## config.mk

```make
export PLATFORM = asap7
export DESIGN_NAME = gshare_branch_predictor_2w
export DESIGN_NICKNAME = d
export VERILOG_FILES = /design/src/rtl/gshare_branch_predictor_2w.sv
export SDC_FILE = /design/constraint.sdc
export NUM_CORES = 1
export LEC_CHECK = 0
export ABC_AREA = 1
export BUFFER_PORTS_ARGS = -buffer_cell BUFx2_ASAP7_75t_R
export CORE_ASPECT_RATIO = 2
export CORE_MARGIN = 1.5
export CORE_UTILIZATION = 64
export CORNER = TC
export CTS_CLUSTER_SIZE = 12
export DETAILED_ROUTE_END_ITERATION = 7
export PLACE_DENSITY = 0.92
export SLEW_MARGIN = 10
export SYNTH_ARGS = -nofsm -noshare
export SYNTH_HDL_FRONTEND = slang
export SYNTH_SLANG_ARGS = --single-unit
export TNS_END_PERCENT = 1
```

## constraint.sdc

```tcl
# times in ps, capacitances in fF
create_clock -name clk -period 631 [get_ports clk]
set_input_delay 94.65 -clock clk [delete_from_list [all_inputs] [get_ports clk]]
set_output_delay 94.65 -clock clk [all_outputs]
set_load 0.5 [all_outputs]
```

## src/rtl/gshare_branch_predictor_2w.sv

```systemverilog
// gshare_branch_predictor_2w
//   Dual-issue gshare direction predictor. It holds a table of saturating counters
//   indexed by the low PC bits XOR a speculative global history register (GHR).
//   Lookups are combinational and serve two decode slots plus one fetch-time PC.
//   The table is trained from the two Execute-stage branches. The GHR is repaired
//   from the history snapshot carried down the pipe on a mispredict. After reset,
//   a sequential sweep clears the table to weakly not-taken before ready rises.
//
// Ports
//   clk, reset                    clock, asynchronous active-high reset
//   ready                         table initialised, predictions valid
//   pc1, pc2, nextPC              decode-slot PCs and fetch PC
//   dec_br1, dec_br2              decode slot holds a branch (speculative GHR shift)
//   prediction1/2, instMemPred    predicted directions (1 = taken)
//   ghr_snap                      current speculative GHR
//   branch1/2, branch_taken1/2    Execute-slot resolved branches and directions
//   pcE1/2, ghrE1/2               Execute-slot PCs and GHR snapshots
//   mispredict1/2                 Execute-slot mispredict flags
//   perf_branches, perf_mispred   performance counters
//
// Build option
//   BPU_PERF_CNT_EN  When defined, this builds the 32-bit wrapping perf counters.
//                    Otherwise perf_* are tied to 0.
//
// FSM states
//   state | meaning
//   INIT  | sweeping the table, one entry per cycle, predictions forced to 0
//   RUN   | normal lookup, training and GHR tracking

module gshare_branch_predictor_2w #(
  parameter int PC_W  = 11,
  parameter int IDX_W = 5,
  parameter int GHR_W = 5,
  parameter int CTR_W = 2
) (
  input  logic             clk,
  input  logic             reset,
  output logic             ready,
  input  logic [PC_W-1:0]  pc1,
  input  logic [PC_W-1:0]  pc2,
  input  logic [PC_W-1:0]  nextPC,
  input  logic             dec_br1,
  input  logic             dec_br2,
  output logic             prediction1,
  output logic             prediction2,
  output logic             instMemPred,
  output logic [GHR_W-1:0] ghr_snap,
  input  logic             branch1,
  input  logic             branch2,
  input  logic             branch_taken1,
  input  logic             branch_taken2,
  input  logic [PC_W-1:0]  pcE1,
  input  logic [PC_W-1:0]  pcE2,
  input  logic [GHR_W-1:0] ghrE1,
  input  logic [GHR_W-1:0] ghrE2,
  input  logic             mispredict1,
  input  logic             mispredict2,
  output logic [31:0]      perf_branches,
  output logic [31:0]      perf_mispred
);

  localparam int ENTRIES = 2 ** IDX_W;
  localparam logic [CTR_W-1:0] CTR_INIT = {1'b0, {(CTR_W-1){1'b1}}};

  typedef enum logic {INIT = 1'b0, RUN = 1'b1} state_t;

  state_t             state, state_nxt;
  logic [IDX_W-1:0]   init_ptr;
  logic               init_we;
  logic [CTR_W-1:0]   tbl [ENTRIES];
  logic [GHR_W-1:0]   ghr, ghr_nxt;

  // State register.
  always_ff @(posedge clk or posedge reset) begin
    if (reset) state <= INIT;
    else       state <= state_nxt;
  end

  // Next-state logic.
  always_comb begin
    state_nxt = state;
    case (state)
      INIT:    if (init_ptr == IDX_W'(ENTRIES - 1)) state_nxt = RUN;
      RUN:     state_nxt = RUN;
      default: state_nxt = INIT;
    endcase
  end

  // Output logic.
  always_comb begin
    ready   = (state == RUN);
    init_we = (state == INIT);
  end

  always_ff @(posedge clk or posedge reset) begin
    if (reset)        init_ptr <= '0;
    else if (init_we) init_ptr <= init_ptr + 1'b1;
  end

  // Lookup: all three ports read with the speculative GHR.
  logic [IDX_W-1:0] idx1, idx2, idx_f, idx_e1, idx_e2;
  assign idx1   = pc1[IDX_W-1:0]    ^ IDX_W'(ghr);
  assign idx2   = pc2[IDX_W-1:0]    ^ IDX_W'(ghr);
  assign idx_f  = nextPC[IDX_W-1:0] ^ IDX_W'(ghr);
  assign idx_e1 = pcE1[IDX_W-1:0]   ^ IDX_W'(ghrE1);
  assign idx_e2 = pcE2[IDX_W-1:0]   ^ IDX_W'(ghrE2);

  assign prediction1 = ready & tbl[idx1][CTR_W-1];
  assign prediction2 = ready & tbl[idx2][CTR_W-1];
  assign instMemPred = ready & tbl[idx_f][CTR_W-1];
  assign ghr_snap    = ghr;

  // A slot-1 mispredict means slot 2 is on the wrong path.
  logic kill2, upd1, upd2, repair2;
  assign kill2   = branch1 & mispredict1;
  assign upd1    = ready & branch1;
  assign upd2    = ready & branch2 & ~kill2;
  assign repair2 = branch2 & mispredict2;

  logic signed [2:0] d1, d2;
  assign d1 = branch_taken1 ? 3'sd1 : -3'sd1;
  assign d2 = branch_taken2 ? 3'sd1 : -3'sd1;

  // Two extra headroom bits catch both underflow and overflow of a +/-2 step.
  function automatic logic [CTR_W-1:0] sat_upd(input logic [CTR_W-1:0] c,
                                               input logic signed [2:0] d);
    logic signed [CTR_W+1:0] s;
    s = $signed({2'b00, c}) + (CTR_W+2)'(d);
    if (s[CTR_W+1])  return '0;
    else if (s[CTR_W]) return '1;
    else             return s[CTR_W-1:0];
  endfunction

  // The table has no reset. The init sweep defines every entry before use.
  always_ff @(posedge clk) begin
    if (init_we) begin
      tbl[init_ptr] <= CTR_INIT;
    end else if (upd1 && upd2 && (idx_e1 == idx_e2)) begin
      tbl[idx_e1] <= sat_upd(tbl[idx_e1], d1 + d2);
    end else begin
      if (upd1) tbl[idx_e1] <= sat_upd(tbl[idx_e1], d1);
      if (upd2) tbl[idx_e2] <= sat_upd(tbl[idx_e2], d2);
    end
  end

  // Wide concatenations keep the shifts legal for GHR_W = 1. The low bits are the new history.
  logic [GHR_W:0]   rep1, rep2, sh_p1, sh_p2;
  logic [GHR_W+1:0] sh_both;
  assign rep1    = {ghrE1, branch_taken1};
  assign rep2    = {ghrE2, branch_taken2};
  assign sh_p1   = {ghr, prediction1};
  assign sh_p2   = {ghr, prediction2};
  assign sh_both = {ghr, prediction1, prediction2};

  always_comb begin
    ghr_nxt = ghr;
    if (kill2)                 ghr_nxt = rep1[GHR_W-1:0];
    else if (repair2)          ghr_nxt = rep2[GHR_W-1:0];
    else if (dec_br1 && dec_br2) ghr_nxt = sh_both[GHR_W-1:0];
    else if (dec_br1)          ghr_nxt = sh_p1[GHR_W-1:0];
    else if (dec_br2)          ghr_nxt = sh_p2[GHR_W-1:0];
  end

  always_ff @(posedge clk or posedge reset) begin
    if (reset)      ghr <= '0;
    else if (ready) ghr <= ghr_nxt;
  end

`ifdef BPU_PERF_CNT_EN
  logic [1:0] n_br, n_mp;
  assign n_br = {1'b0, upd1} + {1'b0, upd2};
  assign n_mp = {1'b0, upd1 & mispredict1} + {1'b0, upd2 & mispredict2};

  always_ff @(posedge clk or posedge reset) begin
    if (reset) begin
      perf_branches <= '0;
      perf_mispred  <= '0;
    end else begin
      perf_branches <= perf_branches + 32'(n_br);
      perf_mispred  <= perf_mispred + 32'(n_mp);
    end
  end
`else
  assign perf_branches = '0;
  assign perf_mispred  = '0;
`endif

  logic unused_bits;
  assign unused_bits = &{1'b0, pc1[PC_W-1:IDX_W], pc2[PC_W-1:IDX_W], nextPC[PC_W-1:IDX_W],
                         pcE1[PC_W-1:IDX_W], pcE2[PC_W-1:IDX_W], rep1[GHR_W], rep2[GHR_W],
                         sh_p1[GHR_W], sh_p2[GHR_W], sh_both[GHR_W+1:GHR_W]};

endmodule

```

==> impl_metrics.py, run 1 <==
metrics = {
    "place": {
        "place_congestion": 0.635,
        "dp.cells": 1340,
        "place_ws_ps": 101,
        "dp.final_hpwl_um": 2560,
        "port_buffers": 53,
    },
    "sta": {
        "setup_ws_ps": 29.8,
        "report.final.hold_viol_count": 0,
        "fin_crit_ps": 601,
        "final_max_slew_viol_count": 0,
        "clock_skew_ps": 4.88,
        "setup_violations": 0,
        "worst_pin_slew_ps": 191,
        "fmax_mhz": 1660,
        "post-route-period-util": 0.953,
        "tns_ps": 0,
        "rsz0062_at_grt": "false",
        "max_slew_margin": 0.403,
    },
    "critical_path": {
        "critPathCaptureType": "output pin",
        "slowest_delay_ps": 98,
        "cp-start-kind": "flip-flop",
        "path_class": "flip-flop to output pin",
        "critPathSlowestCell": "DFFASRHQNx1",
        "cp.arrival_ps": 507,
        "worstSetupStartpoint": "ghr_snap[0]$_DFFE_PP0P_",
        "crit_family": "simple AND/OR/NAND/NOR gates",
        "critPathBufInv": 2,
        "reg2reg_depth": 11,
        "r2r_end": "tbl[20][0]$_DFFE_PP_",
        "cp.required_ps": 536,
        "path_cells": "AND2x2, NOR2x1, INVx1, OA21x2, OAI21x1, AOI21x1, OAI21x1, NOR2x1, BUFx2",
        "rr_startpoint": "ready$_DFF_PP0_",
        "r2r_slack_ps": 138,
        "cp_max_fo": 23,
    },
    "cells_and_area": {
        "diodes": 0,
        "multi_input_area_um2": 88.0,
        "area_growth_pct": 5.05,
        "final_util": 0.681,
        "nFillCells": 947,
        "drive_above_1_share": 0.177,
        "final_cells": 1356,
        "nNetsFinal": 1280,
        "register_area_um2": 22.8,
    },
    "die": {
        "dieArea_um2": 296,
        "rows": 73,
        "num_io_pins": 148,
        "initial_core_util": 0.649,
        "die_y_um": 22.9,
        "core_area_um2": 195,
        "fp.dieW_um": 12.9,
    },
    "grt": {
        "first_global_vias": 9497,
        "grt_overflow": 0,
        "grt_max_degree": 33,
        "grt_pass1_wl_um": 4850,
        "track_usage": 0.130,
    },
    "clock_tree": {
        "cts_setup_buffers": 0,
        "clock_latency_ps": 67,
        "cts_made_buffers": 9,
        "cts_sinks": 75,
        "ctsResizeCount": 0,
        "ctsHoldBuffers": 0,
        "cts_max_level": 3,
        "cts_tree": "built",
        "cts_max_path_buffers": 2,
        "clock-root-buffer": "BUFx4",
        "clkTransAtPathRegs_ps": 25,
    },
    "power": {
        "powerDensity_nw_per_um2": 5400,
        "seq_power_share": 0.324,
        "irDropWorstVdd_mv": 2.68,
        "p_int_uw": 385,
        "p_leak_nw": 104,
        "p_sw_frac": 0.462,
        "power.share.clock": 0.152,
        "power.switching_uw": 331,
        "pwr-share-comb": 0.524,
        "p_total_uw": 717,
    },
    "yosys": {
        "synthesis.area_um2": 126,
        "ys_warn_count": 1,
        "synth-seq-area-share": 0.181,
        "synthDistinctLibCells": 39,
        "synthCells": 1167,
        "syn_avg_cell_area_um2": 0.108,
        "ys_ff_latch": 75,
    },
    "status": {
        "outcome": "completed",
    },
    "detailed_routing": {
        "top_layer": "M7",
        "drt_iter0_drc": 134,
        "wl_m3_um": 1760,
        "antenna_left": 0,
        "totalWireLength_um": 3180,
        "vias": 10000,
        "drc": 0,
        "first_pass_iters": 4,
        "m2Wirelength_um": 846,
        "avgViaCountPerCell": 7.38,
        "routedWlPerCell_um": 2.34,
        "dr_wl_m4_um": 295,
    },
    "worst_hold_path": {
        "hold_path_class": "primary input to asynchronous set/reset pin",
    },
    "run": {
        "maxCapViolCount": 0,
    },
}
## through the flow
step / area, µm² / hold WS (ps)
global placement: 131 / 70.1
global route: 133 / 41.1
finish: 133 / 41.7
detailed placement: 131 / 71.1
CTS: 133 / 42.3
floorplan: 130 / 68.4
## final cells by class
class / instances / share of cell area
clock buffers: 14 / 0.0141
tie cells: 75 / 0.0247
flip-flops and latches: 75 / 0.172
multi-input cells: 829 / 0.663
clock inverters: 2 / 0.00110
well taps: 146 / 0.0321
inverters: 145 / 0.0486
repair buffers: 70 / 0.0443
## sequential cells by signal, indices dropped and copies added, names as in the netlist
name / count
tbl: 64
init_ptr: 5
ready: 1
ghr_snap: 5
## synth_stat cells
cell | n | area, µm²
XOR2x1 | 1 | 0.175
AOI211x1 | 2 | 0.350
AOI221x1 | 2 | 0.408
INVx2 | 2 | 0.117
NOR2x1 | 168 | 14.7
AND2x2 | 27 | 2.36
DFFHQNx1 | 64 | 18.7
NAND3x1 | 1 | 0.160
BUFx3 | 3 | 0.262
AND4x1 | 1 | 0.102
OR5x1 | 1 | 0.117
XNOR2x2 | 16 | 2.57
TIEHIx1 | 1 | 0.0437
OAI21x1 | 173 | 20.2
TIELOx1 | 1 | 0.0437
BUFx4f | 2 | 0.233
NAND2x1 | 123 | 10.8
MAJx2 | 2 | 0.262
INVx1 | 142 | 6.21
OR4x1 | 1 | 0.102
OA211x2 | 7 | 0.816
OAI22x1 | 28 | 4.08
AOI22x1 | 7 | 1.02
AO21x1 | 31 | 2.71
OR3x1 | 16 | 1.40
XOR2x2 | 16 | 2.57
INVx6 | 1 | 0.117
OA21x2 | 45 | 4.59
OR2x2 | 1 | 0.0875
DFFASRHQNx1 | 11 | 4.17
AND3x1 | 19 | 1.66
AO32x1 | 2 | 0.233
AO221x1 | 1 | 0.146
BUFx2 | 106 | 7.73
NOR3x1 | 1 | 0.160
BUFx6f | 5 | 0.729
NAND2x2 | 10 | 1.46
OA22x2 | 1 | 0.146
AOI21x1 | 126 | 14.7
## per-layer routing
layer	global-route usage	vias up
M1	-	3766
M6	0.000215	4
M4	0.0324	185
M7	0.000561	-
M2	0.214	5298
M3	0.303	748
M5	0.0721	4
## worst register-to-register path: cells and delay by family, from the launching register on
family | cells | stage delay (ps)
simple gates | 7 | 236
buf+inv | 1 | 31
flops | 1 | 110
compound gates | 3 | 106
## power groups by stage
stage                     registers [mW]  clock network [mW]  logic, mW
after floorplan                    0.225                   0      0.339
after global placement             0.237                   0      0.366
after detailed placement           0.238                   0      0.370
after CTS                          0.232               0.109      0.371
after global routing               0.234               0.113      0.389
final                              0.232               0.109      0.375
## cell usage in the layout (no fill, tap or decap), types with 10 or more instances in the layout
master,count
OAI21x1,173
NOR2x1,168
INVx1,142
AOI21x1,126
NAND2x1,123
TIELOx1,64
DFFHQNx1,64
BUFx2,54
OA21x2,45
AO21x1,31
OAI22x1,28
AND2x2,27
AND3x1,19
XNOR2x2,16
XOR2x2,16
OR3x1,16
DFFASRHQNx1,11
TIEHIx1,11
NAND2x2,10
## worst max path at each step
stage / to / slack, ps / cells after the start
final: prediction1 / 30 / 9
after global routing: prediction1 / 14 / 9
after CTS: prediction1 / 37 / 9
after detailed placement: tbl[20][1]$_DFFE_PP_ / 101 / 14
after global placement: tbl[8][1]$_DFFE_PP_ / 105 / 14
after floorplan: tbl[0][0]$_DFFE_PP_ / 195 / 14
## cells by family (layout without fill, tap and decap cells)
family	after synthesis	in the layout	share of synthesized area
compound gates	425	425	0.391
other cells	2	75	0.000692
simple gates	369	369	0.262
xor+xnor	33	33	0.0420
flops	75	75	0.181
buf+inv	261	231	0.122
fa+ha+maj	2	2	0.00208
(Power assumes the default switching activity.)
==> inputs of run 2 (changes only) <==
--- a/config.mk
+++ b/config.mk
@@ -6,7 +6,7 @@
 export NUM_CORES = 1
 export LEC_CHECK = 0
 export ABC_AREA = 1
-export BUFFER_PORTS_ARGS = -buffer_cell BUFx2_ASAP7_75t_R
+export BUFFER_PORTS_ARGS = -buffer_cell BUFx4_ASAP7_75t_R
 export CORE_ASPECT_RATIO = 2
 export CORE_MARGIN = 1.5
 export CORE_UTILIZATION = 64
==> run 2 against run 1 <==
Effect of this change:
- total power decreased by 2.2%
- largest power group unchanged
- hold slack gained 7.9 ps
- first-iteration DRC count decreased by 3.7%
- count of clock-buffer cells in the layout is 4 lower
- sequential share of layout area down 0.096 points
- final area grew 0.56%
- clock power decreased by 19%
- critical endpoint unchanged
- combinational power increased by 2%
- non-clock buffer count did not move
- fmax down 1.9%
==> impl_metrics.py, run 2 (synthesis results as in run 1) <==
metrics = {
    "status": {
        "outcome": "completed",
    },
    "cells_and_area": {
        "final_util": 0.685,
        "diodes": 0,
        "nFillCells": 1007,
        "largest_register_ffs": 64,
        "final_area_um2": 133,
        "regMostFlops": "tbl",
        "final_common_cell": "OAI21x1",
        "drive_above_1_share": 0.175,
        "final_cells": 1354,
        "area_growth_pct": 5.64,
        "nNetsFinal": 1280,
        "final_cell_mix": "OAI21x1, NOR2x1, INVx1",
    },
    "worst_hold_path": {
        "hold_path_class": "primary input to asynchronous set/reset pin",
    },
    "die": {
        "fp.dieW_um": 12.9,
        "die_y_um": 22.9,
        "dieArea_um2": 296,
        "num_io_pins": 148,
        "rows": 73,
        "core_area_um2": 195,
        "initial_core_util": 0.649,
    },
    "critical_path": {
        "path_class": "flip-flop to output pin",
        "r2r_end": "tbl[31][1]$_DFFE_PP_",
        "cp-start-kind": "flip-flop",
        "rr_startpoint": "ready$_DFF_PP0_",
        "reg2reg_depth": 11,
        "critPathCaptureType": "output pin",
        "cp.arrival_ps": 518,
        "cp_max_fo": 23,
        "cp.required_ps": 536,
        "r2r_slack_ps": 145,
    },
    "sta": {
        "clock_skew_ps": 4.96,
        "fin_hold_ws_ps": 49.6,
        "setup_ws_ps": 18.3,
        "worst_pin_slew_ps": 199,
        "report.final.hold_viol_count": 0,
        "fmax_mhz": 1630,
        "final_max_slew_viol_count": 0,
        "setup_violations": 0,
        "tns_ps": 0,
        "rsz0062_at_grt": "false",
        "max_slew_margin": 0.378,
        "fin_crit_ps": 613,
        "post-route-period-util": 0.971,
    },
    "detailed_routing": {
        "first_pass_iters": 4,
        "wl_m3_um": 1780,
        "vias": 10000,
        "routedWlPerCell_um": 2.35,
        "drt_iter0_drc": 129,
        "antenna_left": 0,
        "totalWireLength_um": 3190,
        "m2Wirelength_um": 854,
        "dr_wl_m4_um": 313,
        "avgViaCountPerCell": 7.42,
        "drc": 0,
    },
    "place": {
        "place_area_um2": 132,
        "dp.cells": 1340,
        "place_congestion": 0.640,
        "dp.final_hpwl_um": 2560,
        "port_buffers": 53,
        "place_ws_ps": 94.6,
    },
    "grt": {
        "grt_pass1_wl_um": 4870,
        "grt_max_degree": 33,
        "track_usage": 0.130,
        "grt_overflow": 0,
        "first_global_vias": 9673,
    },
    "clock_tree": {
        "cts_sinks": 75,
        "ctsResizeCount": 0,
        "clock-root-buffer": "BUFx4",
        "cts_setup_buffers": 0,
        "clock_latency_ps": 68,
        "ctsHoldBuffers": 0,
        "clkTransAtPathRegs_ps": 24,
        "cts_max_level": 3,
        "cts_max_path_buffers": 2,
        "cts_tree": "built",
        "cts_made_buffers": 9,
    },
    "power": {
        "p_leak_nw": 105,
        "p_total_uw": 701,
        "powerDensity_nw_per_um2": 5250,
        "irDropWorstVdd_mv": 1.83,
    },
    "run": {
        "maxCapViolCount": 0,
    },
}
run 2: changes by cell type in the layout (fill, tap and decap cells not counted), sizes merged:
cell | before | now
BUF | 84 | 80
INV | 147 | 149
run 2: power breakdown:
group / internal, mW / leakage (nW) / switching (mW)
logic: 0.148 / 87.6 / 0.232
clock network: 0.0352 / 1.74 / 0.0527
registers: 0.185 / 16.1 / 0.0472
total: 0.369 / 105 / 0.332
run 2: layer usage:
| metal | track usage | part of all wire | vias up |
|---|---|---|---|
| M4 | 0.0326 | 0.098 | 176 |
| M1 | - | - | 3765 |
| M3 | 0.301 | 0.56 | 730 |
| M5 | 0.0620 | 0.067 | 12 |
| M6 | 0 | 0.00031 | 11 |
| M7 | 0.0103 | 0.0091 | - |
| M2 | 0.220 | 0.27 | 5352 |
run 2: area by class of cell:
cell class                 count  area (µm²)  area share
timing repair buffer          70        7.19      0.0539
tap                          146        4.26      0.0319
sequential                    75        22.8       0.171
clock buffer                  10        1.12     0.00841
inverter                     145        6.44      0.0483
clock inverter                 4       0.321     0.00240
tie                           75        3.28      0.0246
multi-input combinational    829        88.0       0.659
run 2: how the worst max path moves through the flow:
stage               depth (start not counted)               startpoint                   to  slack [ps]
floorplan                                  14                 ghrE1[0]  tbl[0][0]$_DFFE_PP_         195
global placement                           10                   pc1[0]          prediction1          99
detailed placement                         10                   pc1[0]          prediction1          95
CTS                                         9  ghr_snap[0]$_DFFE_PP0P_          prediction1          24
global route                                9  ghr_snap[0]$_DFFE_PP0P_          prediction1           2
finish                                      9  ghr_snap[0]$_DFFE_PP0P_          prediction1          18
run 2: critical path, cell delays in order (launching register included):
cell and delay (ps):
DFFASRHQNx1 97, AND2x2 43, NOR2x1 80, INVx1 76, OA21x2 44, OAI21x1 15
AOI21x1 14, OAI21x1 28, NOR2x1 18, BUFx4 28
